<file path="config.mk">
export PLATFORM = asap7
export DESIGN_NAME = audio_dsp_codec_if_flat
export DESIGN_NICKNAME = d
export VERILOG_FILES = /design/src/rtl/audio_dsp_codec_if_pkg.sv /design/src/rtl/audio_dsp_codec_if_if.sv /design/src/rtl/audio_sample_fifo.sv /design/src/rtl/audio_dsp_codec_if.sv /design/src/flat_wrapper.sv
export SDC_FILE = /design/constraint.sdc
export NUM_CORES = 1
export LEC_CHECK = 0
export CAP_MARGIN = 25
export CELL_PAD_IN_SITES_DETAIL_PLACEMENT = 0
export CELL_PAD_IN_SITES_GLOBAL_PLACEMENT = 1
export CORE_ASPECT_RATIO = 0.9
export CORE_MARGIN = 2
export CORE_UTILIZATION = 40
export CORNER = TC
export CTS_BUF_LIST = BUFx4_ASAP7_75t_R
export CTS_CLUSTER_SIZE = 14
export DETAILED_ROUTE_END_ITERATION = 8
export DONT_BUFFER_PORTS = 1
export GPL_TIMING_DRIVEN = 0
export PLACE_DENSITY = 0.77
export SLEW_MARGIN = 40
export SYNTH_ARGS = -nofsm -noshare
export SYNTH_HDL_FRONTEND = slang
export SYNTH_SLANG_ARGS = --single-unit
</file>
<file path="constraint.sdc">
# times in ps, capacitances in fF
create_clock -name clk12 -period 906 [get_ports clk12]
set_input_delay 135.9 -clock clk12 [delete_from_list [all_inputs] [get_ports clk12]]
set_output_delay 135.9 -clock clk12 [all_outputs]
set_load 0.5 [all_outputs]
</file>
<file path="src/rtl/audio_dsp_codec_if_pkg.sv">
// ---------------------------------------------------------------------------
// audio_pkg
// Shared constants and helpers for the WM8750 DSP-mode codec interface.
//   FRAME_LEN_48K / FRAME_LEN_32K : clk12 cycles per frame at 12.288 MHz
//   SAMPLE_W_DEFAULT              : default bits per channel
//   clog2()                       : counter / pointer width helper
// ---------------------------------------------------------------------------
package audio_pkg;

  localparam int FRAME_LEN_48K    = 256;
  localparam int FRAME_LEN_32K    = 384;
  localparam int SAMPLE_W_DEFAULT = 16;

  // Number of bits needed to count 0..value-1; never returns less than 1 so
  // that a degenerate parameter still yields a legal vector width.
  function automatic int clog2(input int value);
    int result;
    int remaining;
    result    = 0;
    remaining = value - 1;
    while (remaining > 0) begin
      result++;
      remaining = remaining >> 1;
    end
    return (result < 1) ? 1 : result;
  endfunction

endpackage

</file>
<file path="src/rtl/audio_dsp_codec_if_if.sv">
// ---------------------------------------------------------------------------
// audio_dsp_codec_if_if
// Parallel-side bundle between the sound generator and the codec interface.
//   sample_valid/sample_ready : valid/ready handshake into the sample FIFO
//   sample_left/sample_right  : signed sample pair to play
//   underrun                  : 1-cycle pulse, frame started with empty FIFO
//   adc_valid                 : 1-cycle pulse, adc_left/adc_right refreshed
//   adc_left/adc_right        : captured ADC sample pair
// master = producer/consumer side, slave = codec interface side.
// ---------------------------------------------------------------------------
interface audio_dsp_codec_if_if import audio_pkg::*; #(
  parameter int SAMPLE_W = SAMPLE_W_DEFAULT
);

  logic                       sample_valid;
  logic                       sample_ready;
  logic signed [SAMPLE_W-1:0] sample_left;
  logic signed [SAMPLE_W-1:0] sample_right;
  logic                       underrun;
  logic                       adc_valid;
  logic        [SAMPLE_W-1:0] adc_left;
  logic        [SAMPLE_W-1:0] adc_right;

  modport master (
    output sample_valid, sample_left, sample_right,
    input  sample_ready, underrun, adc_valid, adc_left, adc_right
  );

  modport slave (
    input  sample_valid, sample_left, sample_right,
    output sample_ready, underrun, adc_valid, adc_left, adc_right
  );

endinterface

</file>
<file path="src/rtl/audio_sample_fifo.sv">
// ---------------------------------------------------------------------------
// audio_sample_fifo
// Synchronous FIFO holding packed {left, right} sample pairs.
//   i_clk, i_rst_n    : clock, asynchronous active-low reset (empties FIFO)
//   i_push, i_data    : write request and data (ignored while full)
//   i_pop             : read request (ignored while empty)
//   o_data            : head entry, valid whenever !o_empty
//   o_full, o_empty   : occupancy flags
// ---------------------------------------------------------------------------
module audio_sample_fifo import audio_pkg::*; #(
  parameter int WIDTH = 32,
  parameter int DEPTH = 4
) (
  input  logic             i_clk,
  input  logic             i_rst_n,
  input  logic             i_push,
  input  logic [WIDTH-1:0] i_data,
  input  logic             i_pop,
  output logic [WIDTH-1:0] o_data,
  output logic             o_full,
  output logic             o_empty
);

  localparam int ADDR_W = clog2(DEPTH);

  if ((DEPTH < 2) || ((DEPTH & (DEPTH - 1)) != 0)) begin : g_badDepth
    $error("audio_sample_fifo: DEPTH must be a power of two and at least 2");
  end

  logic [WIDTH-1:0] r_mem [DEPTH];
  logic [ADDR_W:0]  r_wptr;
  logic [ADDR_W:0]  r_rptr;
  logic             w_doPush;
  logic             w_doPop;

  // Pointers carry one extra wrap bit so full and empty can be told apart.
  assign o_empty  = (r_wptr == r_rptr);
  assign o_full   = (r_wptr[ADDR_W] != r_rptr[ADDR_W]) &&
                    (r_wptr[ADDR_W-1:0] == r_rptr[ADDR_W-1:0]);
  assign o_data   = r_mem[r_rptr[ADDR_W-1:0]];
  assign w_doPush = i_push && !o_full;
  assign w_doPop  = i_pop && !o_empty;

  // Storage needs no reset: the pointers alone decide what is readable.
  always_ff @(posedge i_clk) begin
    if (w_doPush) begin
      r_mem[r_wptr[ADDR_W-1:0]] <= i_data;
    end
  end

  // Pointer update; reset collapses both pointers, which empties the FIFO.
  always_ff @(posedge i_clk or negedge i_rst_n) begin
    if (!i_rst_n) begin
      r_wptr <= '0;
      r_rptr <= '0;
    end else begin
      if (w_doPush) begin
        r_wptr <= r_wptr + 1'b1;
      end
      if (w_doPop) begin
        r_rptr <= r_rptr + 1'b1;
      end
    end
  end

endmodule

</file>
<file path="src/rtl/audio_dsp_codec_if.sv">
// ---------------------------------------------------------------------------
// audio_dsp_codec_if
// WM8750 DSP-mode (mode B) stereo serial interface, MCLK = BCLK = clk12.
//   clk12, reset12_   : 12.288 MHz clock, asynchronous active-low reset
//   sample_bus        : sample FIFO handshake, underrun, ADC results
//   audio_mclk/bclk   : forwarded clk12
//   audio_daclrc/dat  : DAC frame sync and MSB-first serial data
//   audio_adclrc      : ADC frame sync (same timing as daclrc)
//   audio_adcdat      : ADC serial data from the codec
// ---------------------------------------------------------------------------
module audio_dsp_codec_if import audio_pkg::*; #(
  parameter int SAMPLE_W   = SAMPLE_W_DEFAULT,
  parameter int FRAME_LEN  = FRAME_LEN_48K,
  parameter int FIFO_DEPTH = 4,
  parameter bit MONO       = 1'b0
) (
  input  logic           clk12,
  input  logic           reset12_,
  audio_dsp_codec_if_if.slave sample_bus,
  output logic           audio_mclk,
  output logic           audio_bclk,
  output logic           audio_daclrc,
  output logic           audio_dacdat,
  output logic           audio_adclrc,
  input  logic           audio_adcdat
);

  localparam int WORD_W = 2 * SAMPLE_W;
  localparam int CNT_W  = clog2(FRAME_LEN);
  localparam logic [CNT_W-1:0] LAST_CNT  = CNT_W'(FRAME_LEN - 1);
  localparam logic [CNT_W-1:0] WORD_CNT  = CNT_W'(WORD_W);
  localparam logic [CNT_W-1:0] LATCH_CNT = CNT_W'(WORD_W + 1);

  if ((SAMPLE_W < 8) || (SAMPLE_W > 24)) begin : g_badSampleW
    $error("audio_dsp_codec_if: SAMPLE_W must be within 8..24");
  end
  if (FRAME_LEN < (2 * SAMPLE_W + 2)) begin : g_badFrameLen
    $error("audio_dsp_codec_if: FRAME_LEN must be at least 2*SAMPLE_W+2");
  end

  logic [CNT_W-1:0]  r_cnt;
  logic [WORD_W-1:0] r_word;
  logic [WORD_W-1:0] r_hold;
  logic [WORD_W-1:0] r_adcShift;
  logic [SAMPLE_W-1:0] r_adcLeft;
  logic [SAMPLE_W-1:0] r_adcRight;
  logic              r_adcValid;
  logic              r_underrun;
  logic              r_daclrc;
  logic              r_dacdat;
  logic              r_adclrc;

  logic              w_frameLoad;
  logic              w_fifoFull;
  logic              w_fifoEmpty;
  logic              w_push;
  logic              w_pop;
  logic [WORD_W-1:0] w_pushData;
  logic [WORD_W-1:0] w_fifoData;
  logic [WORD_W-1:0] w_loadWord;
  logic [WORD_W-1:0] w_wordShifted;
  logic              w_dacBit;
  logic              w_adcSample;
  logic              w_adcLatch;

  assign w_frameLoad = (r_cnt == LAST_CNT);
  assign w_push      = sample_bus.sample_valid && !w_fifoFull;
  assign w_pop       = w_frameLoad && !w_fifoEmpty;
  assign w_pushData  = {sample_bus.sample_left, sample_bus.sample_right};

  // In mono the right half of the stored pair is never transmitted.
  assign w_loadWord  = {w_fifoData[WORD_W-1 -: SAMPLE_W],
                        MONO ? w_fifoData[WORD_W-1 -: SAMPLE_W]
                             : w_fifoData[SAMPLE_W-1:0]};

  audio_sample_fifo #(
    .WIDTH (WORD_W),
    .DEPTH (FIFO_DEPTH)
  ) u_fifo (
    .i_clk   (clk12),
    .i_rst_n (reset12_),
    .i_push  (w_push),
    .i_data  (w_pushData),
    .i_pop   (w_pop),
    .o_data  (w_fifoData),
    .o_full  (w_fifoFull),
    .o_empty (w_fifoEmpty)
  );

  // Frame bit counter; everything else in the frame is decoded from it.
  always_ff @(posedge clk12 or negedge reset12_) begin
    if (!reset12_) begin
      r_cnt <= '0;
    end else if (w_frameLoad) begin
      r_cnt <= '0;
    end else begin
      r_cnt <= r_cnt + 1'b1;
    end
  end

  // Frame load: take the next pair if there is one, otherwise repeat the
  // last pair so a starved producer holds the output level instead of
  // clicking, and flag the underrun on the first cycle of the new frame.
  always_ff @(posedge clk12 or negedge reset12_) begin
    if (!reset12_) begin
      r_word     <= '0;
      r_hold     <= '0;
      r_underrun <= 1'b0;
    end else begin
      r_underrun <= w_frameLoad && w_fifoEmpty;
      if (w_frameLoad) begin
        if (!w_fifoEmpty) begin
          r_word <= w_loadWord;
          r_hold <= w_loadWord;
        end else begin
          r_word <= r_hold;
        end
      end
    end
  end

  // Shifting by the bit count puts the current bit at the top, giving
  // MSB-first order without a separate shift register.
  assign w_wordShifted = r_word << r_cnt;
  assign w_dacBit      = (r_cnt < WORD_CNT) ? w_wordShifted[WORD_W-1] : 1'b0;

  // DAC pins are registered, so the sync pulse and the first data bit both
  // appear one cycle after cnt == 0 and line up with each other.
  always_ff @(posedge clk12 or negedge reset12_) begin
    if (!reset12_) begin
      r_daclrc <= 1'b0;
      r_dacdat <= 1'b0;
      r_adclrc <= 1'b0;
    end else begin
      r_daclrc <= (r_cnt == '0);
      r_dacdat <= w_dacBit;
      r_adclrc <= (r_cnt == '0);
    end
  end

  // The codec returns its MSB in the cycle our sync is visible (cnt == 1),
  // so bits are sampled while cnt runs 1..2W and latched at 2W+1.
  assign w_adcSample = (r_cnt != '0) && (r_cnt <= WORD_CNT);
  assign w_adcLatch  = (r_cnt == LATCH_CNT);

  // ADC deserialiser and parallel result registers.
  always_ff @(posedge clk12 or negedge reset12_) begin
    if (!reset12_) begin
      r_adcShift <= '0;
      r_adcLeft  <= '0;
      r_adcRight <= '0;
      r_adcValid <= 1'b0;
    end else begin
      r_adcValid <= w_adcLatch;
      if (w_adcSample) begin
        r_adcShift <= {r_adcShift[WORD_W-2:0], audio_adcdat};
      end
      if (w_adcLatch) begin
        r_adcLeft  <= r_adcShift[WORD_W-1 -: SAMPLE_W];
        r_adcRight <= r_adcShift[SAMPLE_W-1:0];
      end
    end
  end

  assign sample_bus.sample_ready = !w_fifoFull;
  assign sample_bus.underrun     = r_underrun;
  assign sample_bus.adc_valid    = r_adcValid;
  assign sample_bus.adc_left     = r_adcLeft;
  assign sample_bus.adc_right    = r_adcRight;

  assign audio_mclk   = clk12;
  assign audio_bclk   = clk12;
  assign audio_daclrc = r_daclrc;
  assign audio_dacdat = r_dacdat;
  assign audio_adclrc = r_adclrc;

endmodule

</file>
<file path="src/flat_wrapper.sv">
// flat-port wrapper written by rule: the top's interface ports become plain ports
module audio_dsp_codec_if_flat import audio_pkg::*;
#(
  parameter int SAMPLE_W   = SAMPLE_W_DEFAULT,
  parameter int FRAME_LEN  = FRAME_LEN_48K,
  parameter int FIFO_DEPTH = 4,
  parameter bit MONO       = 1'b0
)
  (clk12, reset12_, audio_mclk, audio_bclk, audio_daclrc, audio_dacdat, audio_adclrc, audio_adcdat, sample_bus_sample_valid, sample_bus_sample_left, sample_bus_sample_right, sample_bus_sample_ready, sample_bus_underrun, sample_bus_adc_valid, sample_bus_adc_left, sample_bus_adc_right);
  audio_dsp_codec_if_if #(.SAMPLE_W(SAMPLE_W)) sample_bus_i ();
  input  logic clk12;
  input  logic reset12_;
  output logic audio_mclk;
  output logic audio_bclk;
  output logic audio_daclrc;
  output logic audio_dacdat;
  output logic audio_adclrc;
  input  logic audio_adcdat;
  input wire logic [$bits(sample_bus_i.sample_valid)-1:0] sample_bus_sample_valid;
  input wire logic [$bits(sample_bus_i.sample_left)-1:0] sample_bus_sample_left;
  input wire logic [$bits(sample_bus_i.sample_right)-1:0] sample_bus_sample_right;
  output wire logic [$bits(sample_bus_i.sample_ready)-1:0] sample_bus_sample_ready;
  output wire logic [$bits(sample_bus_i.underrun)-1:0] sample_bus_underrun;
  output wire logic [$bits(sample_bus_i.adc_valid)-1:0] sample_bus_adc_valid;
  output wire logic [$bits(sample_bus_i.adc_left)-1:0] sample_bus_adc_left;
  output wire logic [$bits(sample_bus_i.adc_right)-1:0] sample_bus_adc_right;
  assign sample_bus_i.sample_valid = sample_bus_sample_valid;
  assign sample_bus_i.sample_left = sample_bus_sample_left;
  assign sample_bus_i.sample_right = sample_bus_sample_right;
  assign sample_bus_sample_ready = sample_bus_i.sample_ready;
  assign sample_bus_underrun = sample_bus_i.underrun;
  assign sample_bus_adc_valid = sample_bus_i.adc_valid;
  assign sample_bus_adc_left = sample_bus_i.adc_left;
  assign sample_bus_adc_right = sample_bus_i.adc_right;
  audio_dsp_codec_if #(.SAMPLE_W(SAMPLE_W), .FRAME_LEN(FRAME_LEN), .FIFO_DEPTH(FIFO_DEPTH), .MONO(MONO)) u_core (.clk12(clk12), .reset12_(reset12_), .sample_bus(sample_bus_i), .audio_mclk(audio_mclk), .audio_bclk(audio_bclk), .audio_daclrc(audio_daclrc), .audio_dacdat(audio_dacdat), .audio_adclrc(audio_adclrc), .audio_adcdat(audio_adcdat));
endmodule
</file>
==> results of run 1 <==
## layout by cell type, fill, tap and decap left out, types with 3 or more instances in the layout
master and instances:
OR4x1 3, AO221x1 6, OR3x1 5, OA21x2 129, AND2x2 85, DFFASRHQNx1 114, XOR2x2 6, INVx2 6
DFFHQNx1 128, BUFx4 70, OA211x2 66, AO21x1 80, OR2x2 5, BUFx3 8, OAI21x1 3, NAND2x1 164
NOR2x1 37, TIEHIx1 114, BUFx6f 3, BUFx12f 3, AOI21x1 63, XNOR2x2 6, NAND3x1 3, INVx1 108
BUFx2 63
## cells by family (layout without fill, tap and decap cells)
kind of cell           Yosys count  in the layout  synth area share, %
flip-flops                     242            242                 50.7
AO/OA/AOI/OAI                  350            350                 23.2
buffers and inverters          183            265                 7.00
XOR/XNOR                        14             14                 1.43
other                            1            114               0.0275
AND/OR/NAND/NOR                310            310                 17.6
## flip-flops by register name, summed over array words and instances, names as in the netlist
signal / flops
u_core.u_fifo.r_mem: 128
u_core.sample_bus.adc_right: 16
u_core.u_fifo.r_wptr: 3
u_core.r_cnt: 8
u_core.u_fifo.r_rptr: 3
u_core.audio_dacdat: 1
u_core.sample_bus.adc_left: 16
u_core.r_word: 32
u_core.audio_daclrc: 1
u_core.sample_bus.underrun: 1
u_core.r_adcShift: 32
u_core.sample_bus.adc_valid: 1
## routing by layer
layer  vias up  part of all wire [%]  wire length, um  global-route usage, %
M4         113                   9.5              300                   2.66
M2        5540                    40             1270                   15.4
M7           -                     0                0                 0.0194
M3         447                    46             1450                   12.3
M5           0                   4.5              144                   2.30
M6           0                     0                0                      0
M1        3817                     -                -                      -
## synth_stat cells, drive strengths merged
master       n
OA211       66
OA22         1
OA31         1
DFFASRHQN  114
AO221        6
AND3         1
TIEHI        1
OR4          3
NOR3         1
OA21       129
XNOR2        6
OR3          5
NAND2      164
AOI21       63
NAND3        5
OR5          2
AND5         2
DFFHQN     128
OAI21        3
NOR2        37
AO21        80
XOR2         8
OR2          5
AO22         1
INV        107
BUF         76
AND2        85
## worst max-delay path: cells and delay by family
kind                   cells  cell delay (ps)
buffers and inverters      3               67
## where the power goes
| group | internal [W] | total [W] | leakage (nW) | switching, W |
|---|---|---|---|---|
| logic | 0.000202 | 0.000340 | 80.9 | 0.000139 |
| registers | 0.000430 | 0.000495 | 48.0 | 0.0000644 |
| clock network | 0.000141 | 0.000259 | 8.95 | 0.000118 |
## per-stage QoR
step	std cells	worst slack, ps	cell area, um^2	hold WS, ps	total power (W)
after floorplan	1213	302	164	55.0	0.000811
after global placement	1351	302	168	57.3	0.000839
after detailed placement	1351	302	168	57.9	0.000843
after CTS	1430	245	176	13.0	0.00110
after global routing	1433	246	177	8.59	0.00113
final	1433	248	177	19.3	0.00109
## area by class of cell
class                   instances  area (um^2)
fillers                      1951          214
flip-flops and latches        242         80.5
multi-input cells             674         67.2
clock buffers                  70         7.14
plain buffers                  76         6.44
tie cells                     114         4.99
inverters                     107         4.68
well taps                     138         4.02
repair buffers                  4         1.12
clock inverters                 8        0.496
## repair_timing
action	CTS	global route
setup buffers	0	0
hold buffers	1	1
endpoints found under the hold margin	114	1
## final timing paths
path                                                        to                       start  slack [ps]
worst min register to register               u_core.r_word[11]           u_core.r_word[11]          57
max in group asynchronous                    u_core.r_word[15]                    reset12_         768
worst max-delay path                                audio_mclk                       clk12         248
min in group asynchronous       u_core.sample_bus.adc_right[9]                    reset12_          23
worst max register to register               u_core.r_word[12]     u_core.u_fifo.r_wptr[0]         565
worst min-delay path                u_core.u_fifo.r_mem[0][27]  sample_bus_sample_left[11]          19
==> results by group, run 1 <==
GRT
  – Largest net degree at the start of global routing: 115
  – Global-route wire length before repair: 4850 um
  – Vias in the first global route: 9076
  – GRT Total Usage: 6.63%
  – Gr ovfl total: 0

Logic synthesis
  – Cell type with the largest total area after synthesis: DFFASRHQNx1
  – Largest cells by area after synthesis: DFFASRHQNx1 27%, DFFHQNx1 23%, NAND2x1 9.0%
  – Post-synthesis sequential area ratio: 50.7%
  – Share of the synthesized area in the top cell type: 27.2%
  – Synthesized area per cell: 0.144 um^2
  – Mapped Cells: 1100
  – Distinct cells, synth: 32
  – #FFs+latches synth: 242
  – Synthesized area: 159 um^2
  – Warnings from Yosys: 1

Timing
  – Slew Limit Fails: 0
  – RSZ-0062 raised after global routing: no
  – Final Setup Violations: 0
  – Setup Skew: 8.53 ps
  – Rel. slew slack: 62.9%
  – Worst-Margin Slew: 119 ps
  – Final hold vios: 0
  – Setup TNS: 0 ps

Setup path
  – Max incr delay on CP: 25 ps
  – Slowest CP cell: BUFx4
  – Data arrival, critical path: 522 ps
  – CP startpoint kind: clock port
  – Crit-path cells: BUFx4 > BUFx4 > BUFx2
  – R2R depth: 6
  – Crit-path max FO: 2
  – Crit end category: output port
  – Setup CP Type: clk -> out
  – Required time worst endpoint: 770 ps
  – Crit path top cell by count: BUFx4

Drt
  – Starting DRC count in detailed routing: 201
  – DRC: 0
  – First-pass detailed-route iteration total: 6
  – Final WL: 3170 um
  – Via/cell ratio: 6.92
  – Routed len/inst: 2.21 um
  – Total number of vias: 9917
  – ANT nets after route: 0

Placed design
  – Detailed Place HPWL: 2240 um
  – Final Wtd Congestion: 0.540
  – Number of port buffers: 0

Min path
  – Hold Crit Depth: 1
  – Hold WC Path Type: in -> reg

Power and ir drop
  – Static leakage: 138 nW
  – Worst VDD drop: 0.00151 V
  – PwrDens: 6190 nW/um^2

Die
  – Die Area: 573 um^2
  – # rows: 69
  – Die W: 25.0 um
  – Ports: 76
  – Initial core utilization: 40.7%
  – Core footprint: 390 um^2
  – Die Span Y: 22.9 um

Final layout
  – Nets@finish: 1302
  – Ant. Diodes: 0
  – Fin util: 45.2%
  – Share of cells above drive strength 1: 35.4%
  – Area Growth Syn to Fin: 11.2%

Run status
  – Status: complete, no violations

Clock network
  – Reg clk slew, reported paths: 17 ps
  – Worst-Skew Late Latency: 121 ps
  – TritonCTS clock tree: done

Flow run
  – Max-Cap Viols: 0
(Power assumes the default switching activity.)
==> run 2, diff against run 1 <==
--- a/config.mk
+++ b/config.mk
@@ -5,6 +5,7 @@
 export SDC_FILE = /design/constraint.sdc
 export NUM_CORES = 1
 export LEC_CHECK = 0
+export ABC_AREA = 1
 export CAP_MARGIN = 25
 export CELL_PAD_IN_SITES_DETAIL_PLACEMENT = 0
 export CELL_PAD_IN_SITES_GLOBAL_PLACEMENT = 1
==> constraint.sdc (replaced) <==
# times in ps, capacitances in fF
create_clock -name clk12 -period 640 [get_ports clk12]
set_input_delay 96 -clock clk12 [delete_from_list [all_inputs] [get_ports clk12]]
set_output_delay 96 -clock clk12 [all_outputs]
set_load 0.5 [all_outputs]
==> results by group, run 2 <==
Drt
  – Routed wl M3: 1630 um (was 1450 um)
  – Final WL: 3370 um (was 3170 um)
  – Starting DRC count in detailed routing: 171 (was 201)
  – DRC: 0 (unchanged)
  – M4 WL: 228 um (was 300 um)
  – Routed len/inst: 2.04 um (was 2.21 um)
  – Via/cell ratio: 6.61 (was 6.92)
  – DRT M2 WL: 1390 um (was 1270 um)
  – DR top layer: M5 (unchanged)
  – First-pass detailed-route iteration total: 3 (was 6)
  – ANT nets after route: 0 (unchanged)
  – Total number of vias: 10900 (was 9917)

GRT
  – Vias in the first global route: 10200 (was 9076)
  – Global-route wire length before repair: 5340 um (was 4850 um)
  – Gr ovfl total: 0 (unchanged)
  – Largest net degree at the start of global routing: 113 (was 115)
  – GRT Total Usage: 6.70% (was 6.63%)

Placed design
  – Detailed Place HPWL: 2360 um (was 2240 um)
  – Number of port buffers: 0 (unchanged)
  – Final Wtd Congestion: 0.540 (about the same)
  – Placed Area: 184 um^2 (was 168 um^2)
  – Pre-CTS WS: 209 ps (was 302 ps)

Logic synthesis
  – Share of the synthesized area in the top cell type: 24.7% (was 27.2%)
  – Async SR Flop Fraction: 47.1% (unchanged)
  – Synthesized area per cell: 0.144 um^2 (about the same)
  – Cell type with the largest total area after synthesis: DFFASRHQNx1 (unchanged)
  – Distinct cells, synth: 34 (was 32)
  – Post-synthesis sequential area ratio: 46.1% (was 50.7%)
  – Synth top cells by count: 171 x INVx1, 167 x AO21x1, 136 x NAND2x1, 128 x DFFHQNx1, 125 x NOR2x1 (was 164 x NAND2x1, 129 x OA21x2, 128 x DFFHQNx1, 114 x DFFASRHQNx1, 107 x INVx1)
  – #FFs+latches synth: 242 (unchanged)
  – Synthesized area: 175 um^2 (was 159 um^2)
  – Mapped Cells: 1214 (was 1100)
  – Most numerous cell in the Yosys netlist: INVx1 (was NAND2x1)
  – Main synth FF type: DFFHQNx1 (unchanged)
  – Largest cells by area after synthesis: DFFASRHQNx1 25%, DFFHQNx1 21%, AO21x1 8.4% (was DFFASRHQNx1 27%, DFFHQNx1 23%, NAND2x1 9.0%)
  – Warnings from Yosys: 1 (unchanged)

Die
  – Core footprint: 426 um^2 (was 390 um^2)
  – Die W: 26.0 um (was 25.0 um)
  – Initial core utilization: 41.0% (was 40.7%)
  – # rows: 72 (was 69)
  – Die Area: 620 um^2 (was 573 um^2)
  – Ports: 76 (unchanged)
  – Die Span Y: 23.8 um (was 22.9 um)

Setup path
  – Setup CP Type: clk -> out (unchanged)
  – Slowest CP cell: BUFx4 (unchanged)
  – Data arrival, critical path: 389 ps (was 522 ps)
  – Required time worst endpoint: 544 ps (was 770 ps)
  – Crit-path max FO: 2 (unchanged)
  – Max incr delay on CP: 25 ps (about the same)
  – Crit path top cell by count: BUFx4 (unchanged)
  – Crit-path cells: BUFx4 > BUFx4 > BUFx2 (unchanged)
  – CP startpoint kind: clock port (unchanged)
  – Crit end category: output port (unchanged)

Final layout
  – Nets@finish: 1517 (was 1302)
  – Most common cell after layout, fill and taps aside: INVx1 (was NAND2x1)
  – Commonest cells after routing, fill and taps aside: 171 x INVx1, 167 x AO21x1, 136 x NAND2x1 (was 164 x NAND2x1, 129 x OA21x2, 128 x DFFHQNx1)
  – Final instance area: 200 um^2 (was 177 um^2)
  – Largest register FFs: 128 (unchanged)
  – Area Growth Syn to Fin: 14.3% (was 11.2%)
  – Share of cells above drive strength 1: 21.7% (was 35.4%)
  – Ant. Diodes: 0 (unchanged)

Run status
  – Status: complete, no violations (unchanged)

Flow run
  – Max-Cap Viols: 0 (unchanged)

Min path
  – Hold WC Path Type: in -> reg (unchanged)

Power and ir drop
  – Worst VDD drop: 0.00222 V (was 0.00151 V)
  – Total Power: 0.00160 W (was 0.00109 W)
  – PwrDens: 8010 nW/um^2 (was 6190 nW/um^2)
  – Static leakage: 164 nW (was 138 nW)

Timing
  – RSZ-0062 raised after global routing: no (unchanged)
  – Setup Skew: 8.49 ps (was 8.53 ps)
  – Worst-Margin Slew: 110 ps (was 119 ps)
  – Final hold vios: 0 (unchanged)
  – Setup TNS: 0 ps (unchanged)
  – Final Setup Violations: 0 (unchanged)
  – Rel. slew slack: 65.5% (was 62.9%)
  – Slew Limit Fails: 0 (unchanged)
  – Fin worst setup slack: 156 ps (was 248 ps)

Clock network
  – TritonCTS clock tree: done (unchanged)
  – Reg clk slew, reported paths: 18 ps (was 17 ps)
  – Worst-Skew Late Latency: 122 ps (was 121 ps)
[run 2: stage by stage]
step                      hold WS, ps  utilization (%)  std cells
after floorplan                  49.3                -       1327
after global placement           50.4             43.1       1471
after detailed placement         50.9             43.1       1471
after CTS                        2.70             46.7       1653
after global routing            0.769             46.8       1656
final                            9.18             46.8       1656
[run 2: path summary, 6_finish.rpt]
check                                                 from                    endpoint  slack (ps)  cells past startpoint
worst max-delay path                                 clk12                  audio_mclk         156                      3
worst min-delay path               sample_bus_sample_valid     u_core.u_fifo.r_wptr[0]           9                      3
worst max register to register             u_core.r_cnt[1]            u_core.r_word[8]         301                      8
worst min register to register  u_core.u_fifo.r_mem[0][18]  u_core.u_fifo.r_mem[0][18]          50                      1
max in group asynchronous                         reset12_           u_core.r_word[14]         504                      5
min in group asynchronous                         reset12_       u_core.r_adcShift[25]          22                      4
[run 2: worst max-delay path, delay by kind of cell]
family	cells	cell delay [ps]
buffers and inverters	3	67
[run 2: kinds of logic after synthesis]
logic type      after synthesis  synth area share (%)
simple gates                352                  20.7
compound gates              352                  21.4
buf+inv                     253                  10.4
flops                       242                  46.1
xor+xnor                     14                  1.29
other cells                   1                0.0250
[run 2: cell type report]
cell class / instances / area (um^2)
inverters: 177 / 7.87
fillers: 2188 / 227
well taps: 144 / 4.20
plain buffers: 76 / 10.4
clock inverters: 14 / 0.875
tie cells: 114 / 4.99
multi-input cells: 718 / 75.8
repair buffers: 104 / 8.05
clock buffers: 67 / 6.84
flip-flops and latches: 242 / 80.5
[run 2: repair_timing]
item | 4_1_cts | 5_1_grt
setup endpoints to repair | 0 | 0
setup buffers | 0 | 0
hold buffers | 101 | 2
endpoints found under the hold margin | 243 | 45
[run 2: where the power goes]
group          switching, W  internal [W]  leakage (nW)  total (W)
Sequential        0.0000937      0.000623          48.3   0.000716
Combinational      0.000270      0.000246           107   0.000515
Clock              0.000173      0.000194          8.95   0.000367
[run 2: metal layers]
layer  vias up  GRT usage (%)
M5           0           2.10
M4         124           1.69
M6           0              0
M1        4271              -
M3         439           13.2
M2        6105           15.8
M7           -              0
==> run 3, diff against run 2 <==
--- a/config.mk
+++ b/config.mk
@@ -5,7 +5,7 @@
 export SDC_FILE = /design/constraint.sdc
 export NUM_CORES = 1
 export LEC_CHECK = 0
-export ABC_AREA = 1
+export ABC_AREA = 0
 export CAP_MARGIN = 25
 export CELL_PAD_IN_SITES_DETAIL_PLACEMENT = 0
 export CELL_PAD_IN_SITES_GLOBAL_PLACEMENT = 1
==> constraint.sdc (replaced) <==
# times in ps, capacitances in fF
create_clock -name clk12 -period 500 [get_ports clk12]
set_input_delay 75 -clock clk12 [delete_from_list [all_inputs] [get_ports clk12]]
set_output_delay 75 -clock clk12 [all_outputs]
set_load 0.5 [all_outputs]
==> results by group, run 3 (synthesis results as in run 1) <==
Drt
  – ANT nets after route: 0 (unchanged)
  – First-pass detailed-route iteration total: 6 (was 3)
  – Routed len/inst: 2.13 um (was 2.04 um)
  – Total number of vias: 10500 (was 10900)
  – Final WL: 3340 um (was 3370 um)
  – Via/cell ratio: 6.71 (was 6.61)
  – DRC: 0 (unchanged)
  – Starting DRC count in detailed routing: 220 (was 171)

Timing
  – RSZ-0062 raised after global routing: no (unchanged)
  – Final hold vios: 0 (unchanged)
  – Rel. slew slack: 53.6% (was 65.5%)
  – Final Setup Violations: 0 (unchanged)
  – Slew Limit Fails: 0 (unchanged)
  – Worst-Margin Slew: 149 ps (was 110 ps)
  – Setup TNS: 0 ps (unchanged)
  – Setup Skew: 8.63 ps (was 8.49 ps)

Placed design
  – Number of port buffers: 0 (unchanged)
  – Detailed Place HPWL: 2240 um (was 2360 um)
  – Final Wtd Congestion: 0.540 (about the same)

Final layout
  – Share of cells above drive strength 1: 41.5% (was 21.7%)
  – Most common cell after layout, fill and taps aside: BUFx2 (was INVx1)
  – Largest register FFs: 128 (unchanged)
  – Nets@finish: 1437 (was 1517)
  – Ant. Diodes: 0 (unchanged)
  – Area Growth Syn to Fin: 17.0% (was 14.3%)
  – Commonest cells after routing, fill and taps aside: 199 x BUFx2, 164 x NAND2x1, 129 x OA21x2 (was 171 x INVx1, 167 x AO21x1, 136 x NAND2x1)
  – Fin util: 47.6% (was 46.8%)

Clock network
  – Post-CTS Setup Bufs: 0 (unchanged)
  – TritonCTS clock tree: done (unchanged)
  – Worst-Skew Late Latency: 121 ps (was 122 ps)
  – Reg clk slew, reported paths: 17 ps (was 18 ps)
  – Hold_buf cts: 139 (was 101)

Power and ir drop
  – Sw Ratio: 29.5% (was 33.6%)
  – Static leakage: 146 nW (was 164 nW)
  – Clock share of power: 22.9% (about the same)
  – Worst VDD drop: 0.00275 V (was 0.00222 V)
  – P_int: 0.00145 W (was 0.00106 W)
  – Net load switching power: 0.000604 W (was 0.000536 W)
  – Flop pwr share: 43.8% (was 44.8%)
  – PwrDens: 11000 nW/um^2 (was 8010 nW/um^2)
  – Logic pwr share: 33.3% (was 32.2%)

Setup path
  – Critical Path Source: clk12 (unchanged)
  – Setup CP Type: clk -> out (unchanged)
  – Crit-path max FO: 2 (unchanged)
  – R2r startpoint: u_core.u_fifo.r_wptr[0] (was u_core.r_cnt[1])
  – Crit end category: output port (unchanged)
  – Required time worst endpoint: 425 ps (was 544 ps)
  – Data arrival, critical path: 319 ps (was 389 ps)
  – CP startpoint kind: clock port (unchanged)

GRT
  – GRT Total Usage: 7.02% (was 6.70%)
  – Largest net degree at the start of global routing: 95 (was 113)
  – Vias in the first global route: 9737 (was 10200)
  – Global-route wire length before repair: 5160 um (was 5340 um)
  – Gr ovfl total: 0 (unchanged)

Die
  – Ports: 76 (unchanged)
  – Die Area: 573 um^2 (was 620 um^2)
  – Die W: 25.0 um (was 26.0 um)
  – Die Span Y: 22.9 um (was 23.8 um)
  – Initial core utilization: 40.7% (was 41.0%)
  – Core footprint: 390 um^2 (was 426 um^2)
  – # rows: 69 (was 72)

Min path
  – Hold WC Path Type: in -> reg (unchanged)
  – Hold Crit Start: sample_bus_sample_right[2] (was sample_bus_sample_valid)

Run status
  – Status: complete, no violations (unchanged)

Flow run
  – Max-Cap Viols: 0 (unchanged)
-- run 3: final timing paths --
path | slack, ps | cells after the start | endpoint
setup / recovery | 106 | 3 | audio_mclk
hold / removal | 11 | 4 | u_core.u_fifo.r_mem[0][2]
setup reg to reg | 160 | 6 | u_core.r_word[12]
hold reg to reg | 57 | 1 | u_core.r_word[1]
max in group asynchronous | 391 | 6 | u_core.r_word[12]
min in group asynchronous | 15 | 5 | u_core.r_word[9]
-- run 3: cell type report --
type	count	area, um^2
Fill cell	1989	204
Sequential cell	242	80.5
Multi-Input combinational cell	674	67.2
Timing Repair Buffer	139	10.3
Clock buffer	70	7.14
Buffer	76	6.44
Tie cell	114	4.99
Inverter	107	4.68
Tap cell	138	4.02
Clock inverter	8	0.496
-- run 3: power groups by stage --
stage | Sequential, W | Combinational [W] | Clock [W]
global placement | 0.000912 | 0.000603 | 0.00000503
finish | 0.000897 | 0.000683 | 0.000470
detailed placement | 0.000914 | 0.000608 | 0.00000503
global route | 0.000907 | 0.000718 | 0.000501
floorplan | 0.000903 | 0.000562 | 0.00000503
CTS | 0.000898 | 0.000682 | 0.000476
-- run 3: per-stage QoR --
| stage | std cells | hold slack, ps | cell area (um^2) | total power, W | worst slack [ps] |
|---|---|---|---|---|---|
| 6_report | 1568 | 11.1 | 186 | 0.00205 | 106 |
| 5_1_grt | 1568 | 2.04 | 186 | 0.00213 | 104 |
| 4_1_cts | 1568 | 3.39 | 186 | 0.00206 | 103 |
| 3_5_place_dp | 1351 | 56.8 | 168 | 0.00153 | 160 |
| 3_3_place_gp | 1351 | 56.8 | 168 | 0.00152 | 160 |
| 2_1_floorplan | 1213 | 53.8 | 164 | 0.00147 | 160 |
-- run 3: routing by layer --
layer	global-route usage [%]	vias to the layer above	wire, um
M2	16.4	5851	1360
M5	1.98	0	114
M1	-	4088	-
M6	0	0	0
M4	2.37	114	284
M7	0.0194	-	0
M3	13.6	464	1580
-- run 3: worst max-delay path: stages --
cell and delay, ps:
BUFx4 24, BUFx4 25, BUFx2 18
